Note: the PDK is modified. The flow below ran on ASAP7 with modified .lib files, in which the cells' delays, pin capacitances and power were randomly rescaled. The results are therefore not those of the original ASAP7. The other PDK files (.lef, .gds, wire RC) are unchanged.

### config.mk
export PLATFORM = asap7
export DESIGN_NAME = m_button_in
export DESIGN_NICKNAME = d
export VERILOG_FILES = /design/src/rtl/m_button_in_pkg.sv /design/src/rtl/m_button_in_debounce.sv /design/src/rtl/m_button_in.sv
export SDC_FILE = /design/constraint.sdc
export NUM_CORES = 1
export LEC_CHECK = 0
export BC_NLDM_LIB_FILES = /design/modified/asap7sc7p5t_AO_RVT_FF_nldm_211120.lib /design/modified/asap7sc7p5t_INVBUF_RVT_FF_nldm_220122.lib /design/modified/asap7sc7p5t_OA_RVT_FF_nldm_211120.lib /design/modified/asap7sc7p5t_SIMPLE_RVT_FF_nldm_211120.lib /design/modified/asap7sc7p5t_SEQ_RVT_FF_nldm_220123.lib
export BUFFER_PORTS_ARGS = -buffer_cell BUFx2_ASAP7_75t_R
export CAP_MARGIN = 5
export CELL_PAD_IN_SITES_DETAIL_PLACEMENT = 1
export CELL_PAD_IN_SITES_GLOBAL_PLACEMENT = 2
export CORE_ASPECT_RATIO = 1.5
export CORE_MARGIN = 1.2
export CORE_UTILIZATION = 40
export CORNER = BC
export DETAILED_ROUTE_END_ITERATION = 8
export PLACE_DENSITY = 0.88
export SLEW_MARGIN = 20
export SYNTH_ARGS = -nofsm -noshare
export SYNTH_HDL_FRONTEND = slang
export SYNTH_HIERARCHICAL = 1
export SYNTH_MINIMUM_KEEP_SIZE = 0
export SYNTH_SLANG_ARGS = --single-unit
### constraint.sdc
# times in ps, capacitances in fF
create_clock -name w_clk -period 335 [get_ports w_clk]
set_input_delay 16.75 -clock w_clk [delete_from_list [all_inputs] [get_ports w_clk]]
set_output_delay 16.75 -clock w_clk [all_outputs]
set_load 0.5 [all_outputs]
### src/rtl/m_button_in_pkg.sv
// Shared constants and helpers for the push-button input block.
// Holds the default debounce length, press-counter width and max button count.
// No ports; imported by m_debounce and m_button_in.
package m_button_in_pkg;

    // Default stable time before a level change is accepted (cycles).
    localparam int DEBOUNCE_CYCLES_DEF = 100000;

    // Press counter width; the counter drives a 4-LED display directly.
    localparam int CNT_W = 4;

    // Largest supported number of buttons.
    localparam int NBTN_MAX = 8;

    // Number of set bits in a button vector. NBTN_MAX = 8 gives at most 8,
    // which still fits in CNT_W bits.
    function automatic logic [CNT_W-1:0] popcount(input logic [NBTN_MAX-1:0] v);
        logic [CNT_W-1:0] n;
        n = '0;
        for (int i = 0; i < NBTN_MAX; i++) begin
            n = n + CNT_W'(v[i]);
        end
        return n;
    endfunction

endpackage

### src/rtl/m_button_in_debounce.sv
// One-bit synchronizer + debouncer: 2-flop sync, then a level flop that follows
// the synced input only after it has differed for DEBOUNCE_CYCLES samples.
// Latency: level changes on edge DEBOUNCE_CYCLES+2 after a stable raw change; no backpressure.
// Ports: clk, rst_n (async, active-low), btn (raw async level), level (debounced level).
module m_debounce
    import m_button_in_pkg::*;
#(
    parameter int DEBOUNCE_CYCLES = DEBOUNCE_CYCLES_DEF
) (
    input  logic clk,
    input  logic rst_n,
    input  logic btn,
    output logic level
);

    localparam int CW = $clog2(DEBOUNCE_CYCLES);
    localparam logic [CW-1:0] CNT_LAST = CW'(DEBOUNCE_CYCLES - 1);

    logic          sync1;
    logic          sync2;
    logic [CW-1:0] cnt;

    // Metastability guard: nothing downstream looks at btn or sync1.
    always_ff @(posedge clk or negedge rst_n) begin
        if (!rst_n) begin
            sync1 <= 1'b0;
            sync2 <= 1'b0;
        end else begin
            sync1 <= btn;
            sync2 <= sync1;
        end
    end

    // The counter measures how long the synced input has disagreed with the
    // accepted level. Any agreeing sample restarts the measurement, so a
    // glitch shorter than DEBOUNCE_CYCLES samples never reaches the level.
    always_ff @(posedge clk or negedge rst_n) begin
        if (!rst_n) begin
            cnt   <= '0;
            level <= 1'b0;
        end else if (sync2 == level) begin
            cnt <= '0;
        end else if (cnt == CNT_LAST) begin
            level <= ~level;
            cnt   <= '0;
        end else begin
            cnt <= cnt + CW'(1);
        end
    end

endmodule

### src/rtl/m_button_in.sv
// Push-button front end: per-button debounce, press/release pulses, press counter.
// Latency: level at edge DEBOUNCE_CYCLES+2, pulse one cycle later, count one more; no backpressure.
// Optional macro BTN_RELEASE_EVT_EN enables release pulses; otherwise w_released is tied to 0.
// Ports: w_clk, w_rst_n (async, active-low), w_btn[NBTN] raw levels, w_clr (sync counter clear),
//        w_level[NBTN] debounced, w_pressed/w_released[NBTN] 1-cycle pulses, w_cnt[4] presses mod 16.
module m_button_in
    import m_button_in_pkg::*;
#(
    parameter int NBTN            = 4,
    parameter int DEBOUNCE_CYCLES = DEBOUNCE_CYCLES_DEF
) (
    input  logic             w_clk,
    input  logic             w_rst_n,
    input  logic [NBTN-1:0]  w_btn,
    input  logic             w_clr,
    output logic [NBTN-1:0]  w_level,
    output logic [NBTN-1:0]  w_pressed,
    output logic [NBTN-1:0]  w_released,
    output logic [CNT_W-1:0] w_cnt
);

    // Debounced level one cycle earlier, for edge detection.
    logic [NBTN-1:0] level_d;

    for (genvar i = 0; i < NBTN; i++) begin : g_btn
        m_debounce #(
            .DEBOUNCE_CYCLES (DEBOUNCE_CYCLES)
        ) u_debounce (
            .clk   (w_clk),
            .rst_n (w_rst_n),
            .btn   (w_btn[i]),
            .level (w_level[i])
        );
    end

    // Pulses are registered: high in the cycle after the level changed.
    always_ff @(posedge w_clk or negedge w_rst_n) begin
        if (!w_rst_n) begin
            level_d   <= '0;
            w_pressed <= '0;
        end else begin
            level_d   <= w_level;
            w_pressed <= w_level & ~level_d;
        end
    end

`ifdef BTN_RELEASE_EVT_EN
    always_ff @(posedge w_clk or negedge w_rst_n) begin
        if (!w_rst_n) begin
            w_released <= '0;
        end else begin
            w_released <= ~w_level & level_d;
        end
    end
`else
    assign w_released = '0;
`endif

    // Clear has priority: presses pulsing in the clear cycle are not counted.
    // The sum truncates to CNT_W bits, giving the modulo-16 wrap.
    always_ff @(posedge w_clk or negedge w_rst_n) begin
        if (!w_rst_n) begin
            w_cnt <= '0;
        end else if (w_clr) begin
            w_cnt <= '0;
        end else begin
            w_cnt <= w_cnt + popcount(NBTN_MAX'(w_pressed));
        end
    end

endmodule

### asap7_excerpts/config.mk
# Excerpt of asap7/config.mk
# The design's config.mk overrides what is set with ?=.
export DONT_USE_CELLS          = *x1p*_ASAP7* *xp*_ASAP7*
export DONT_USE_CELLS          += SDF* ICG*
export IO_PLACER_H             ?= M4
export IO_PLACER_V             ?= M5
export MIN_ROUTING_LAYER       ?= M2
export MIN_CLK_ROUTING_LAYER   ?= M4
export MAX_ROUTING_LAYER       ?= M7
### asap7_excerpts/tech.lef
# Excerpt of asap7/lef/asap7_tech_1x_201209.lef
LAYER M2
  TYPE ROUTING ;
  DIRECTION HORIZONTAL ;
  WIDTH 0.018 ;
  PITCH 0.045 0.036 ;
END M2
LAYER M3
  TYPE ROUTING ;
  DIRECTION VERTICAL ;
  PITCH 0.036 ;
  WIDTH 0.018 ;
END M3
LAYER M4
  TYPE ROUTING ;
  DIRECTION HORIZONTAL ;
  PITCH 0.048 ;
  WIDTH 0.024 ;
END M4
LAYER M5
  TYPE ROUTING ;
  DIRECTION VERTICAL ;
  PITCH 0.048 ;
  WIDTH 0.024 ;
END M5
LAYER M6
  TYPE ROUTING ;
  DIRECTION HORIZONTAL ;
  PITCH 0.064 ;
  WIDTH 0.032 ;
END M6
LAYER M7
  TYPE ROUTING ;
  DIRECTION VERTICAL ;
  PITCH 0.064 ;
  WIDTH 0.032 ;
  TYPE ROUTING ;
  DIRECTION VERTICAL ;
END M7
# Excerpt of asap7/lef/asap7sc7p5t_28_R_1x_220121a.lef
SITE asap7sc7p5t
  CLASS CORE ;
  SIZE 0.054 BY 0.270 ;
END asap7sc7p5t
### asap7_excerpts/setRC.tcl
# Excerpt of asap7/setRC.tcl
# kohm/um and fF/um, for estimates until the routed wires are extracted.
set_layer_rc -layer M2 -resistance 4.62311E-02 -capacitance 1.84542E-01
set_layer_rc -layer M3 -resistance 3.63251E-02 -capacitance 1.53955E-01
set_layer_rc -layer M4 -resistance 2.03083E-02 -capacitance 1.89434E-01
set_layer_rc -layer M5 -resistance 1.93005E-02 -capacitance 1.71593E-01
set_layer_rc -layer M6 -resistance 1.18619E-02 -capacitance 1.76146E-01
set_layer_rc -layer M7 -resistance 1.25311E-02 -capacitance 1.47030E-01
set_wire_rc -signal -resistance 3.23151E-02 -capacitance 1.73323E-01
set_wire_rc -clock -resistance 5.13971E-02 -capacitance 1.44549E-01
### asap7_excerpts/modified/cells.lib
/* modified .lib: these are not the original PDK's values */
/* An excerpt, not the whole library; the values are the modified ones that the flow read. It holds,
   for a selection of cell families, the type with the most total area after synthesis (run 1). Some
   cells of the worst setup path after layout (run 1) are included. Delay tables are given for some
   arcs of that path, cut to the rows and columns near its slews and loads. Of an arc's conditions,
   only those that set its delay on the path are kept. Further tables are examples, with their first
   few index points only. Units and nominal conditions, the same in each file, are given once. Other
   cells, attributes and tables are omitted. */
/* /design/modified/asap7sc7p5t_INVBUF_RVT_FF_nldm_220122.lib (modified) */
library (asap7sc7p5t_INVBUF_RVT_FF_nldm_211120) {
  delay_model : table_lookup;
  capacitive_load_unit (1,ff);
  leakage_power_unit : "1pW";
  time_unit : "1ps";
  voltage_unit : "1V";
  input_threshold_pct_fall : 50;
  input_threshold_pct_rise : 50;
  nom_voltage : 0.77;
  output_threshold_pct_fall : 50;
  output_threshold_pct_rise : 50;
  slew_lower_threshold_pct_fall : 10;
  slew_lower_threshold_pct_rise : 10;
  slew_upper_threshold_pct_fall : 90;
  slew_upper_threshold_pct_rise : 90;
  lu_table_template (delay_template_7x7_x1) {
    variable_1 : input_net_transition;
    variable_2 : total_output_net_capacitance;
  }
  cell (BUFx2_ASAP7_75t_R) {
    area : 0.0729;
    leakage_power () {
      value : 76.5412;
    }
    pin (Y) {
      direction : output;
      function : "A";
      max_capacitance : 92.16;
      timing () {
        related_pin : "A";
        timing_sense : positive_unate;
        timing_type : combinational;
        cell_rise (delay_template_7x7_x1) {
          index_1 ("5, 10, 20");
          index_2 ("1.44, 2.88");
          values ( \
            "15.9129, 18.7808", \
            "17.825, 20.6856", \
            "21.2135, 24.0562" \
          );
        }
      }
    }
    pin (A) {
      direction : input;
      capacitance : 0.703991;
    }
  }
  cell (INVx1_ASAP7_75t_R) {
    area : 0.04374;
    leakage_power () {
      value : 33.9208;
    }
    pin (Y) {
      direction : output;
      function : "!A";
      max_capacitance : 46.08;
      timing () {
        related_pin : "A";
        timing_sense : negative_unate;
        timing_type : combinational;
        cell_fall (delay_template_7x7_x1) {
          index_1 ("40, 80");
          index_2 ("1.44, 2.88, 5.76");
          values ( \
            "20.3061, 29.1631, 42.5098", \
            "25.779, 37.4728, 55.578" \
          );
        }
      }
    }
    pin (A) {
      direction : input;
      capacitance : 0.622182;
    }
  }
}
/* /design/modified/asap7sc7p5t_OA_RVT_FF_nldm_211120.lib (modified) */
library (asap7sc7p5t_OA_RVT_FF_nldm_211120) {
  lu_table_template (delay_template_7x7_x1) {
    variable_1 : input_net_transition;
    variable_2 : total_output_net_capacitance;
  }
  power_lut_template (power_template_7x7_x1) {
    variable_1 : input_transition_time;
    variable_2 : total_output_net_capacitance;
  }
  cell (OAI21x1_ASAP7_75t_R) {
    area : 0.11664;
    leakage_power () {
      value : 140.109;
    }
    pin (Y) {
      direction : output;
      function : "(!A1 * !A2) + (!B)";
      max_capacitance : 46.08;
      timing () {
        related_pin : "A1";
        timing_sense : negative_unate;
        timing_type : combinational;
        cell_rise (delay_template_7x7_x1) {
          index_1 ("5, 10, 20");
          index_2 ("0.72, 1.44, 2.88");
          values ( \
            "11.1312, 13.9285, 19.3406", \
            "13.3291, 16.0825, 21.5112", \
            "16.9972, 20.4028, 26.2179" \
          );
        }
      }
      internal_power () {
        related_pin : "B";
        when : "(!A1 * A2)";
        rise_power (power_template_7x7_x1) {
          index_1 ("5, 10");
          index_2 ("0.72, 1.44, 2.88");
          values ( \
            "0.399015, 0.40673, 0.417461", \
            "0.389771, 0.394427, 0.404264" \
          );
        }
      }
    }
    pin (A1) {
      direction : input;
      capacitance : 1.52423;
    }
    pin (A2) {
      direction : input;
      capacitance : 1.32707;
    }
    pin (B) {
      direction : input;
      capacitance : 1.69603;
    }
  }
}
/* /design/modified/asap7sc7p5t_SIMPLE_RVT_FF_nldm_211120.lib (modified) */
library (asap7sc7p5t_SIMPLE_RVT_FF_nldm_250407) {
  lu_table_template (delay_template_7x7) {
    variable_1 : input_net_transition;
    variable_2 : total_output_net_capacitance;
  }
  power_lut_template (power_template_7x7) {
    variable_1 : input_transition_time;
    variable_2 : total_output_net_capacitance;
  }
  cell (AND3x1_ASAP7_75t_R) {
    area : 0.08748;
    cell_leakage_power : 63.8375;
    leakage_power () {
      value : 63.8375;
    }
    pin (Y) {
      direction : output;
      function : "(A * B * C)";
      max_capacitance : 46.08;
      timing () {
        related_pin : "A";
        timing_sense : positive_unate;
        timing_type : combinational;
        cell_rise (delay_template_7x7) {
          index_1 ("5, 10, 20");
          index_2 ("0.72, 1.44");
          values ( \
            "18.4396, 21.4365", \
            "19.9096, 22.8898", \
            "22.8236, 25.8195" \
          );
        }
      }
      internal_power () {
        related_pin : "C";
        rise_power (power_template_7x7) {
          index_1 ("5, 10, 20");
          index_2 ("0.72, 1.44, 2.88");
          values ( \
            "0.354882, 0.36452, 0.376149", \
            "0.344418, 0.353952, 0.365617", \
            "0.334709, 0.340946, 0.351338" \
          );
        }
      }
    }
    pin (A) {
      direction : input;
      capacitance : 0.601056;
    }
    pin (B) {
      direction : input;
      capacitance : 0.563451;
    }
    pin (C) {
      direction : input;
      capacitance : 0.593784;
    }
  }
  cell (FAx1_ASAP7_75t_R) {
    area : 0.20412;
    cell_leakage_power : 106.164;
    leakage_power () {
      value : 106.164;
    }
    pin (CON) {
      direction : output;
      function : "(!A * !B) + (!A * !CI) + (!B * !CI)";
      max_capacitance : 46.08;
      timing () {
        related_pin : "CI";
        timing_sense : negative_unate;
        timing_type : combinational;
        when : "(!A * B)";
        cell_rise (delay_template_7x7) {
          index_1 ("40, 80, 160");
          index_2 ("1.44, 2.88");
          values ( \
            "41.6514, 53.7827", \
            "54.0785, 69.7796", \
            "71.1585, 91.4502" \
          );
        }
      }
    }
    pin (SN) {
      direction : output;
      function : "(A * B * !CI) + (A * !B * CI) + (!A * B * CI) + (!A * !B * !CI)";
      max_capacitance : 46.08;
      timing () {
        related_pin : "CI";
        timing_sense : positive_unate;
        timing_type : combinational;
        when : "(!A * B)";
        cell_fall (delay_template_7x7) {
          index_1 ("20, 40, 80");
          index_2 ("0.72, 1.44, 2.88, 5.76");
          values ( \
            "45.7891, 59.7074, 86.9376, 140.711", \
            "53.6214, 68.407, 96.2124, 150.224", \
            "65.1121, 82.3144, 113.135, 169.15" \
          );
        }
      }
    }
    pin (A) {
      direction : input;
      capacitance : 2.24761;
    }
    pin (B) {
      direction : input;
      capacitance : 2.46618;
    }
    pin (CI) {
      direction : input;
      capacitance : 1.81642;
    }
  }
  cell (NAND2x1_ASAP7_75t_R) {
    area : 0.08748;
    cell_leakage_power : 105.883;
    leakage_power () {
      value : 105.883;
    }
    pin (Y) {
      direction : output;
      function : "(!A) + (!B)";
      max_capacitance : 46.08;
      timing () {
        related_pin : "A";
        timing_sense : negative_unate;
        timing_type : combinational;
        cell_rise (delay_template_7x7) {
          index_1 ("5, 10");
          index_2 ("0.72, 1.44, 2.88");
          values ( \
            "10.0814, 12.6844, 17.7441", \
            "12.2122, 14.8307, 19.9248" \
          );
        }
      }
    }
    pin (A) {
      direction : input;
      capacitance : 1.25162;
    }
    pin (B) {
      direction : input;
      capacitance : 1.25344;
    }
  }
  cell (NOR2x1_ASAP7_75t_R) {
    area : 0.08748;
    pin (Y) {
      direction : output;
      function : "(!A * !B)";
      max_capacitance : 46.08;
      timing () {
        related_pin : "B";
        timing_sense : negative_unate;
        timing_type : combinational;
        cell_rise (delay_template_7x7) {
          index_1 ("40, 80");
          index_2 ("0.72, 1.44");
          values ( \
            "17.4608, 22.9608", \
            "22.1797, 29.3805" \
          );
        }
      }
    }
    pin (A) {
      direction : input;
      capacitance : 1.39448;
    }
    pin (B) {
      direction : input;
      capacitance : 1.41336;
    }
  }
  cell (NOR3x1_ASAP7_75t_R) {
    area : 0.16038;
    cell_leakage_power : 73.2149;
    leakage_power () {
      value : 73.2149;
    }
    pin (Y) {
      direction : output;
      function : "(!A * !B * !C)";
      max_capacitance : 46.08;
    }
    pin (A) {
      direction : input;
      capacitance : 1.83709;
    }
    pin (B) {
      direction : input;
      capacitance : 1.78751;
    }
    pin (C) {
      direction : input;
      capacitance : 1.73722;
    }
  }
  cell (OR4x1_ASAP7_75t_R) {
    area : 0.10206;
    cell_leakage_power : 68.2901;
    leakage_power () {
      value : 68.2901;
    }
    pin (Y) {
      direction : output;
      function : "(A) + (B) + (C) + (D)";
      max_capacitance : 46.08;
      timing () {
        related_pin : "A";
        timing_sense : positive_unate;
        timing_type : combinational;
        cell_rise (delay_template_7x7) {
          index_1 ("5, 10, 20");
          index_2 ("0.72, 1.44, 2.88");
          values ( \
            "11.076, 13.3629, 17.6518", \
            "12.6586, 14.9482, 19.2497", \
            "14.8401, 17.1754, 21.5135" \
          );
        }
      }
    }
    pin (A) {
      direction : input;
      capacitance : 0.854009;
    }
    pin (B) {
      direction : input;
      capacitance : 0.797739;
    }
    pin (C) {
      direction : input;
      capacitance : 0.796034;
    }
    pin (D) {
      direction : input;
      capacitance : 0.819576;
    }
  }
  cell (TIEHIx1_ASAP7_75t_R) {
    area : 0.04374;
    cell_leakage_power : 0.761064;
    leakage_power () {
      value : 0.761064;
    }
    pin (H) {
      direction : output;
      function : "1";
    }
  }
  cell (XOR2x2_ASAP7_75t_R) {
    area : 0.16038;
    cell_leakage_power : 200.304;
    leakage_power () {
      value : 200.304;
    }
    pin (Y) {
      direction : output;
      function : "(A * !B) + (!A * B)";
      max_capacitance : 92.16;
      timing () {
        related_pin : "A";
        timing_sense : non_unate;
        timing_type : combinational;
        cell_rise (delay_template_7x7) {
          index_1 ("5, 10, 20");
          index_2 ("1.44, 2.88");
          values ( \
            "25.818, 28.7075", \
            "27.458, 30.3521", \
            "30.3102, 33.2067" \
          );
        }
      }
    }
    pin (A) {
      direction : input;
      capacitance : 1.27466;
    }
    pin (B) {
      direction : input;
      capacitance : 1.38463;
    }
  }
}
/* /design/modified/asap7sc7p5t_SEQ_RVT_FF_nldm_220123.lib (modified) */
library (asap7sc7p5t_SEQ_RVT_FF_nldm_220123) {
  lu_table_template (delay_template_7x7) {
    variable_1 : input_net_transition;
    variable_2 : total_output_net_capacitance;
  }
  power_lut_template (passive_power_template_7x1) {
    variable_1 : input_transition_time;
  }
  cell (DFFASRHQNx1_ASAP7_75t_R) {
    area : 0.37908;
    leakage_power () {
      value : 152.537;
    }
    pin (QN) {
      direction : output;
      function : "IQN";
      max_capacitance : 46.08;
      timing () {
        related_pin : "CLK";
        timing_sense : non_unate;
        timing_type : rising_edge;
        cell_fall (delay_template_7x7) {
          index_1 ("10, 20, 40");
          index_2 ("1.44, 2.88, 5.76");
          values ( \
            "46.1757, 53.124, 63.7174", \
            "49.2513, 56.209, 66.803", \
            "53.8128, 60.7604, 71.3629" \
          );
        }
      }
    }
    pin (CLK) {
      direction : input;
      capacitance : 0.543404;
      internal_power () {
        when : "(!D * !RESETN * !SETN * !QN)";
        rise_power (passive_power_template_7x1) {
          index_1 ("5, 10");
          values ( \
            "0.190665, 0.187906" \
          );
        }
      }
    }
    pin (D) {
      direction : input;
      capacitance : 0.673303;
    }
    pin (RESETN) {
      direction : input;
      capacitance : 0.867142;
    }
    pin (SETN) {
      direction : input;
      capacitance : 1.25762;
    }
    ff (IQN,IQNN) {
      clear : "!SETN";
      clocked_on : "CLK";
      next_state : "!D";
      preset : "!RESETN";
    }
  }
}
Results with the modified .lib:
== Cells and area after synthesis (run 1), for the excerpt's cell types ==
{| class="wikitable"
|+ Cells by type
! library cell !! count !! area of all instances (um^2)
|-
| DFFASRHQNx1 || 92 || 34.875
|-
| OAI21x1 || 29 || 3.383
|-
| AND3x1 || 36 || 3.149
|-
| XOR2x2 || 17 || 2.726
|-
| OR4x1 || 24 || 2.449
|-
| NAND2x1 || 24 || 2.100
|-
| INVx1 || 42 || 1.837
|-
| BUFx2 || 12 || 0.875
|-
| NOR3x1 || 4 || 0.642
|-
| FAx1 || 3 || 0.612
|-
| TIEHIx1 || 5 || 0.219
|-
| NOR2x1 || 2 || 0.175
|-
| other types (15) || 106 || 11.649
|-
| total || 396 || 64.691
|}

== Cell delays on the worst setup path of the routed design (run 1) ==
With extracted wires. A load is pins plus wire; the timer also models wire resistance, so a delay can differ from the table's value at that load.

* Kind: register -> register
* Clock arrival at the launching flip-flop: 63.5 ps

{| class="wikitable"
|+ Arcs
! library cell !! arc !! edge in and out !! wire delay to the input (ps) !! input slew (ps) !! load capacitance (fF) !! arc delay (ps) !! arrival at the output (ps)
|-
| DFFASRHQNx1 || CLK->QN || rise->fall || 0.0 || 27.6 || 2.83 || 57.6 || 121.1
|-
| FAx1 || CI->SN || fall->fall || 0.3 || 29.7 || 2.14 || 76.9 || 198.2
|-
| FAx1 || CI->CON || fall->rise || 0.2 || 69.8 || 1.68 || 53.4 || 251.8
|-
| INVx1 || A->Y || rise->fall || 0.2 || 71.3 || 2.03 || 29.0 || 281.0
|-
| FAx1 || CI->SN || fall->fall || 0.2 || 38.9 || 1.65 || 71.9 || 353.0
|-
| NOR2x1 || B->Y || fall->rise || 0.2 || 56.3 || 0.82 || 20.2 || 373.4
|}

* Data arrival time: 373.4 ps
* Data required time: 383.0 ps
* Path slack: 9.5 ps

Results with the modified .lib:
==> results of run 1 <==
[routing by layer]
layer | track usage | share of wire | vias to the layer above
M1 | - | - | 1512
M2 | 0.130 | 0.37 | 2357
M3 | 0.139 | 0.56 | 145
M4 | 0.0161 | 0.052 | 13
M5 | 0.0145 | 0.016 | 0
M6 | 0 | 0 | 0
M7 | 0 | 0 | -
[cells in the final DEF, fill, tap and decap left out, types with 2 or more instances in the layout]
cell / instances
OR2x2: 4
OA211x2: 12
XNOR2x2: 4
OR4x1: 24
NOR3x1: 4
TIEHIx1: 92
AND3x1: 36
OA31x2: 4
NOR2x1: 2
CKINVDCx5p33: 2
OR4x2: 12
FAx1: 3
OR3x1: 17
BUFx2: 39
INVx1: 42
BUFx3: 5
DFFASRHQNx1: 92
OR5x1: 8
NAND2x1: 24
AND2x2: 25
OAI21x1: 29
OR3x4: 8
CKINVDCx6p67: 2
TIELOx1: 4
OA21x2: 4
XOR2x2: 17
BUFx4: 9
INVx5: 2
[flip-flops by register name, summed over array words and instances (netlist names)]
signal                  flops
g_btn.u_debounce/level      4
w_cnt                       4
w_pressed                   4
level_d                     4
g_btn.u_debounce/sync2      4
g_btn.u_debounce/sync1      4
g_btn.u_debounce/cnt       68
[critical path, cell delays in order (launching register included)]
cell	delay [ps]
DFFASRHQNx1	58
FAx1	77
FAx1	53
INVx1	29
FAx1	72
NOR2x1	20
[metrics by stage]
| stage | util | std cells | TNS, ps |
|---|---|---|---|
| after floorplan | - | 486 | 0 |
| after global placement | 0.455 | 606 | -0.982 |
| after detailed placement | 0.455 | 606 | -43.2 |
| after CTS | 0.482 | 645 | 0 |
| after global routing | 0.482 | 645 | -15.2 |
| final | 0.482 | 645 | 0 |
[kinds of logic after synthesis]
logic type               Yosys count  synth area share
AND/OR/NAND/NOR                  165             0.248
XOR/XNOR                          21            0.0521
adder cells (fa/ha/maj)            4            0.0115
flip-flops                        92             0.539
other                              6           0.00406
buffers and inverters             59            0.0518
AO/OA/AOI/OAI                     49            0.0938
[report_power, final]
group          switching [mW]  internal, mW  total, mW
combinational          0.0306        0.0141     0.0447
sequential            0.00863         0.139      0.148
clock                   0.170        0.0551      0.225
total                   0.209         0.209      0.418
[what timing repair did]
item                                    CTS  global route
setup buffers                             1             0
hold endpoints to repair                 34             0
endpoints found under the setup margin    2             2
hold buffers                             22             0
pin swaps                                 1             2
[cell type report]
cell class / instances / area, um2
clock inverters: 7 / 1.63
multi-input cells: 239 / 26.2
tie cells: 96 / 4.20
clock buffers: 9 / 0.919
repair buffers: 45 / 3.43
inverters: 43 / 1.90
well taps: 114 / 3.32
flip-flops and latches: 92 / 34.9
fillers: 994 / 82.3
[worst min-delay path by stage]
| stage | from | endpoint | slack (ps) |
|---|---|---|---|
| finish | w_rst_n | g_btn[3].u_debounce/sync2 | 6 |
| global route | w_rst_n | w_pressed[2] | 5 |
| CTS | w_rst_n | g_btn[3].u_debounce/cnt[7] | 5 |
| detailed placement | w_btn[0] | g_btn[0].u_debounce/sync1 | 20 |
| global placement | w_btn[0] | g_btn[0].u_debounce/sync1 | 20 |
| floorplan | w_rst_n | g_btn[0].u_debounce/cnt[0] | -2 |
==> impl_metrics.tcl, run 1 <==
set metrics [dict create \
    synth_seq_cells 92 \
    io_buffers 18 \
    crit_start "w_pressed[1]" \
    yosys.area.top_type_share 0.539 \
    layout.nets 536 \
    synth_most_common_cell "DFFASRHQNx1" \
    synthFlopType "DFFASRHQNx1" \
    max_slew.worst_pin.slew_ps 111 \
    num_io_pins 23 \
    final_max_tran_viols 0 \
    worstPathMaxFanout 2 \
    clk_latency_ps 65 \
    floorplan.die.height_um 18.0 \
    post-route-drc-count 0 \
    status "finished, final reports clean" \
    detail_route.wl_per_cell_um 1.72 \
    clock-skew-final_ps 5.42 \
    grtUsageTotal 0.0619 \
    worst_setup_path_end_kind "register" \
    clk_pin_slew_worst_paths_ps 30 \
    grt_pass1_vias 4051 \
    first_pass_iters 4 \
    detailroute.wirelength.m4_um 58 \
    setup.reg_to_reg.worst_slack_ps 10 \
    layout.cell_area.non_filler_um2 76.5 \
    insertedDiodeCount 0 \
    sequential_fraction_of_the_synthesis_area 0.539 \
    detail_route.wirelength_mm 1.11 \
    min_period_ps 325 \
    holdWs_ps 6.43 \
    place.gp.congestion 0.551 \
    ctsHtreeMaxLevel 3 \
    worst_r2r_path_depth 5 \
    m3RoutedLength_um 625 \
    initial_utilization 0.408 \
    cts_root_buf "BUFx4" \
    dieArea_um2 230 \
    longest_clk_path_bufs 2 \
    clock.fmax_mhz 3070 \
    grt_first_pass_wirelength_mm 1.90 \
    synthDominantAreaCellType "DFFASRHQNx1" \
    cts_tree "done" \
    layout-area-overhead-vs-synth_pct 18.2 \
    grt_start_max_net_pins 48 \
    standard_cell_rows 57 \
    timing.slew.headroom 0.654 \
    final_min_period_over_clock_period 0.972 \
    placeableCoreArea_um2 159 \
    globalRouteOverflowTotal 0 \
    synth_cells 396 \
    synth_top_cells_by_area "DFFASRHQNx1 (54%), OAI21x1 (5.2%), AND3x1 (4.9%), XOR2x2 (4.2%), OR4x1 (3.8%)" \
    route.layer.m2.wl_um 407 \
    power_per_cell_area_mw_per_mm2 5460 \
    final_antenna_net_count 0 \
    post_synth_num_cell_types 27 \
    timing_worst_setup_path_type "register to register" \
    timing.rr.end "w_cnt[1]" \
    place.detailed.hpwl_um 805 \
    ctsResizeCount 0 \
    cp-start-kind "register" \
    max-vdd-ir-drop_uv 2280 \
    cts_sinks 92 \
    grt_setup_unrepaired "yes" \
    max_cap_violations 0 \
    synth-async-reset-ratio 1.00 \
    yosys-top-cells-count "DFFASRHQNx1 (92), INVx1 (42), AND3x1 (36), OAI21x1 (29), AND2x2 (25)" \
    syn_area_per_cell_um2 0.163 \
    crit_path_end "w_cnt[1]" \
    die-width_um 12.8 \
    timing.critical_path.arrival_ps 373 \
    fin_ws_ps 9.54 \
    min_path_type "primary input to async pin" \
    final_hold_viol_count 0 \
    dpl_worst_slack_ps -21.9 \
    yosysWarningCount 36 \
    worstReg2RegStart "w_pressed[1]" \
    via_count 4027 \
    power.static_leakage_nw 33.1 \
    detail_route.vias_per_cell 6.24 \
    share_of_layout_cells_above_drive_strength_1 0.290 \
    placed_cell_area_um2 72.2 \
    report.final.setup_viol 0 \
    synthesized_cell_area_um2 64.7 \
    report.power.total_mw 0.418 \
    cp_data_required_time_ps 383 \
    cts_made_buffers 9 \
    first_iter_violations 151 \
]
Note: power is estimated with default switching activity, not from simulation.
==> run 2: changes to the inputs <==
Settings changed: SYNTH_HIERARCHICAL 1 to default, SYNTH_MINIMUM_KEEP_SIZE 0 to default.
Results with the modified .lib:
==> impl_metrics.tcl, run 2 <==
set metrics [dict create \
    status "finished, final reports clean" \
    min_path_type "primary input to register" \
    clk_latency_ps 65 \
    filler_cell_count 1034 \
    timing_worst_setup_path_type "register to register" \
    synth-async-reset-ratio 1.00 \
    largest-register "g_btn.u_debounce.cnt" \
    die-width_um 12.8 \
    cp-start-kind "register" \
    yosys.area.top_type_share 0.535 \
    launch_point_of_the_worst_hold_path "w_clr" \
    grt_pass1_vias 4179 \
    synth_most_common_cell "DFFASRHQNx1" \
    first_iter_violations 97 \
    final_hold_viol_count 0 \
    final_antenna_net_count 0 \
    max_slew.worst_pin.slew_ps 102 \
    detail_route.wirelength_mm 1.16 \
    report.final.setup_viol 0 \
    synth_cells 406 \
    post-route-drc-count 0 \
    cts_tree "done" \
    globalRouteOverflowTotal 0 \
    yosys-top-cells-count "DFFASRHQNx1 (92), AND3x1 (42), INVx1 (36), NAND2x1 (33), OR3x1 (27)" \
    via_count 4120 \
    yosysWarningCount 1 \
    synthSimpleGateAreaFrac 0.261 \
    ctsHtreeMaxLevel 3 \
    num_io_pins 23 \
    critical_path.cell_chain "FAx1 > FAx1 > INVx1 > FAx1 > NOR2x1" \
    synth_xor_area_frac 0.0394 \
    sequential_fraction_of_the_synthesis_area 0.535 \
    cts_sinks 92 \
    grt_start_max_net_pins 47 \
    cp_slowest_cell "FAx1" \
    layout.core_utilization 0.480 \
    placeableCoreArea_um2 160 \
    synthAdderAreaFrac 0.0114 \
    first_pass_iters 3 \
    synthDominantAreaCellType "DFFASRHQNx1" \
    cts_made_buffers 9 \
    layout.nets 545 \
    final_max_tran_viols 0 \
    layout-area-overhead-vs-synth_pct 17.7 \
    clk_pin_slew_worst_paths_ps 26 \
    clock-skew-final_ps 5.39 \
    grt_setup_unrepaired "yes" \
    cp_data_required_time_ps 382 \
    clock.fmax_mhz 3060 \
    report.power.total_mw 0.444 \
    post_synth_num_cell_types 30 \
    standard_cell_rows 57 \
    place.detailed.hpwl_um 817 \
    synthesized_cell_area_um2 65.1 \
    detail_route.wl_per_cell_um 1.78 \
    max-vdd-ir-drop_uv 2060 \
    share_of_layout_cells_above_drive_strength_1 0.243 \
    crit_path_max_incr_delay_ps 84 \
    place.gp.congestion 0.551 \
    power_per_cell_area_mw_per_mm2 5790 \
    longest_clk_path_bufs 2 \
    min_period_ps 326 \
    crit_start "w_pressed[0]" \
    final_min_period_over_clock_period 0.975 \
    max_cap_violations 0 \
    cts_root_buf "BUFx4" \
    worstPathMaxFanout 2 \
    final_cell_mix "DFFASRHQNx1 (92), TIEHIx1 (92), AND3x1 (42)" \
    grt_first_pass_wirelength_mm 1.95 \
    dieArea_um2 231 \
    detail_route.vias_per_cell 6.31 \
    synthFlopType "DFFASRHQNx1" \
    setup.reg_to_reg.worst_slack_ps 9 \
    grtUsageTotal 0.0639 \
    cp_num_buf_inv 1 \
    floorplan.die.height_um 18.0 \
    power.static_leakage_nw 32.5 \
    fraction_of_the_mapped_netlist_area_in_compound_gates 0.102 \
    timing.slew.headroom 0.682 \
    synth_top_cells_by_area "DFFASRHQNx1 (54%), AND3x1 (5.6%), NAND2x1 (4.4%), OAI21x1 (4.1%), OR3x1 (3.6%)" \
    insertedDiodeCount 0 \
    syn_area_per_cell_um2 0.160 \
    synth_seq_cells 92 \
    ctsResizeCount 0 \
    initial_utilization 0.408 \
    worst_setup_path_end_kind "register" \
    largest_reg_flops 68 \
    worstReg2RegStart "w_pressed[0]" \
    synth_comb_area_leader "simple AND/OR/NAND/NOR gates" \
    io_buffers 18 \
    critPathMostFrequentCell "FAx1" \
    worst_path_dominant_cell_family "adder cells" \
    timing.critical_path.arrival_ps 374 \
]
## run 2: path summary, 6_finish.rpt
check / cells past startpoint / end
setup / recovery: 5 / w_cnt[1]
hold / removal: 4 / w_cnt[0]
setup reg to reg: 5 / w_cnt[1]
hold reg to reg: 1 / g_btn[1].u_debounce.sync2
max in group asynchronous: 4 / w_cnt[3]
min in group asynchronous: 4 / g_btn[0].u_debounce.cnt[8]
## run 2: cell type report
class	count	area, um2	area share
clock inverters	1	0.0875	0.00114
inverters	36	1.57	0.0205
clock buffers	14	2.17	0.0283
multi-input cells	255	27.0	0.352
tie cells	96	4.20	0.0548
well taps	114	3.32	0.0434
repair buffers	45	3.43	0.0447
flip-flops and latches	92	34.9	0.455
## run 2: metrics by stage
step	area (um2)	TNS, ps	worst slack, ps	cells	hold WS [ps]
floorplan	69.2	0	19.5	500	-1.84
global placement	72.7	0	9.43	615	19.6
detailed placement	72.7	-17.8	-12.1	615	19.7
CTS	76.5	-21.0	-13.4	652	2.03
global route	76.6	-2.94	-2.94	653	2.30
finish	76.6	0	8.50	653	3.62
## run 2: layer usage
layer | GRT usage | vias up | wire length [um]
M6 | 0 | 0 | 0
M1 | - | 1544 | -
M4 | 0.0163 | 23 | 59
M2 | 0.127 | 2410 | 402
M5 | 0.0189 | 0 | 27
M3 | 0.147 | 143 | 673
M7 | 0 | - | 0
## run 2: worst register-to-register path, stage delays in order, from the launching register on
cell	delay [ps]
DFFASRHQNx1	59
FAx1	85
FAx1	49
INVx1	27
FAx1	70
NOR2x1	21
## run 2: cell families after synthesis
logic type | Yosys count
xor+xnor | 16
flops | 92
other cells | 2
fa+ha+maj | 4
buf+inv | 57
simple gates | 181
compound gates | 54
## run 2: where the power goes
part           switching (mW)  leakage [nW]  internal, mW  total, mW
clock                   0.150          1.74         0.101      0.250
sequential            0.00951          7.51         0.139      0.149
combinational          0.0309          23.2        0.0139     0.0448
## run 2: repair_timing
action                     in CTS  in global routing
setup endpoints to repair       2                  2
pin swaps                       0                  2
setup buffers                   0                  1
hold buffers                   22                  0
hold endpoints to repair       32                  0
==> run 3: changes to the inputs <==
==> constraint.sdc (replaced) <==
# times in ps, capacitances in fF
create_clock -name w_clk -period 335 [get_ports w_clk]
set_input_delay 67 -clock w_clk [delete_from_list [all_inputs] [get_ports w_clk]]
set_output_delay 67 -clock w_clk [all_outputs]
set_load 0.5 [all_outputs]
Results with the modified .lib:
==> impl_metrics.tcl, run 3 (same netlist as run 2, synthesis figures left out) <==
set metrics [dict create \
    status "finished with violations" \
    violations "negative setup slack" \
    timing.critical_path.arrival_ps 396 \
    layout.core_utilization 0.468 \
    ctsResizeCount 0 \
    report.final.setup_viol 2 \
    clock.fmax_mhz 2890 \
    io_buffers 18 \
    floorplan.die.height_um 18.0 \
    grt_start_max_net_pins 45 \
    final_max_tran_viols 0 \
    final_cell_mix "DFFASRHQNx1 (92), TIEHIx1 (92), AND3x1 (42)" \
    worstPathMaxFanout 2 \
    final_antenna_net_count 0 \
    route.layer.m2.wl_um 397 \
    place.detailed.hpwl_um 805 \
    switching_fraction 0.477 \
    cp-start-kind "register" \
    timing_worst_setup_path_type "register to register" \
    clk_pin_slew_worst_paths_ps 26 \
    cts_root_buf "BUFx4" \
    first_iter_violations 182 \
    placed_cell_area_um2 72.7 \
    dpl_worst_slack_ps -8.75 \
    final_hold_viol_count 0 \
    globalRouteOverflowTotal 0 \
    share_of_layout_cells_above_drive_strength_1 0.213 \
    num_io_pins 23 \
    detail_route.vias_per_cell 6.28 \
    pwr-share-clk 0.522 \
    largest_reg_flops 68 \
    worst_setup_path_end_kind "register" \
    clk_latency_ps 63 \
    layout.cell_area.non_filler_um2 74.6 \
    max_cap_violations 0 \
    place.gp.congestion 0.556 \
    first_pass_iters 2 \
    total_switching_power_mw 0.190 \
    report.power.total_mw 0.398 \
    post-route-drc-count 0 \
    dieArea_um2 231 \
    clock-skew-final_ps 4.42 \
    ctsHtreeMaxLevel 3 \
    final_min_period_over_clock_period 1.03 \
    detail_route.wirelength_mm 1.10 \
    layout-area-overhead-vs-synth_pct 14.6 \
    detailroute.wirelength.m4_um 48 \
    largest-register "g_btn.u_debounce.cnt" \
    min_period_ps 347 \
    cts_made_buffers 9 \
    grt_first_pass_wirelength_mm 1.89 \
    cts_sinks 92 \
    min_path_type "primary input to register" \
    via_count 3996 \
    power.static_leakage_nw 31.1 \
    seqPwrFrac 0.374 \
    holdWs_ps 15.6 \
    longest_clk_path_bufs 2 \
    die-width_um 12.8 \
    grtUsageTotal 0.0611 \
    max_slew.worst_pin.slew_ps 121 \
    detail_route.wl_per_cell_um 1.73 \
    cts_tree "done" \
    initial_utilization 0.408 \
    power_per_cell_area_mw_per_mm2 5330 \
    grt_pass1_vias 4079 \
    grt_setup_unrepaired "yes" \
    m3RoutedLength_um 631 \
    topRoutingLayerUsed "M5" \
    internal-power_mw 0.208 \
    layout.nets 527 \
    timing.slew.headroom 0.622 \
    share_comb_of_total_power 0.104 \
    insertedDiodeCount 0 \
    placeableCoreArea_um2 160 \
    cp_data_required_time_ps 385 \
    max-vdd-ir-drop_uv 1710 \
    standard_cell_rows 57 \
    fin_ws_ps -11.6 \
]
## run 3: changes by cell type in the layout (fill, tap and decap cells not counted)
cell	previous run	this run
BUFx12	2	1
BUFx2	39	21
BUFx24	1	0
BUFx8	2	0
INVx1	36	39
INVx5	0	2
## run 3: worst paths after layout
check	start	endpoint	slack, ps	depth (start not counted)
setup / recovery	w_pressed[0]	w_cnt[1]	-12	5
hold / removal	w_btn[0]	g_btn[0].u_debounce.sync1	16	2
setup reg to reg	w_pressed[0]	w_cnt[1]	-12	5
hold reg to reg	g_btn[2].u_debounce.sync1	g_btn[2].u_debounce.sync2	35	1
max in group asynchronous	w_rst_n	g_btn[2].u_debounce.cnt[7]	226	2
min in group asynchronous	w_rst_n	g_btn[3].u_debounce.level	17	1
## run 3: worst max-delay path: stages (launching register included)
cell	delay, ps
DFFASRHQNx1	59
FAx1	102
FAx1	50
INVx1	28
FAx1	73
NOR2x1	21
## run 3: metal layers
metal / vias up / global-route usage
M7: - / 0
M6: 0 / 0
M5: 0 / 0.0178
M4: 28 / 0.0141
M3: 128 / 0.142
M2: 2331 / 0.120
M1: 1509 / -
## run 3: stage by stage
step | cells | setup TNS, ps
6_report | 636 | -18.1
3_3_place_gp | 615 | 0
4_1_cts | 635 | -16.1
5_1_grt | 636 | -35.3
3_5_place_dp | 615 | -12.1
2_1_floorplan | 500 | 0
## run 3: final cells by class
cell class	instances	area, um2
fillers	1022	84.9
flip-flops and latches	92	34.9
multi-input cells	255	27.0
tie cells	96	4.20
well taps	114	3.32
repair buffers	27	2.11
inverters	36	1.57
clock buffers	10	1.15
clock inverters	6	0.423
## run 3: what timing repair did
item,CTS,global route
hold buffers,4,0
setup buffers,0,1
setup endpoints to repair,2,2
hold endpoints to repair,4,0
pin swaps,0,2
## run 3: power by group through the flow
stage | registers [mW] | clock network [mW] | logic, mW
floorplan | 0.152 | 0 | 0.0289
CTS | 0.149 | 0.211 | 0.0413
global route | 0.149 | 0.222 | 0.0445
global placement | 0.153 | 0 | 0.0401
finish | 0.149 | 0.208 | 0.0414
detailed placement | 0.153 | 0 | 0.0404
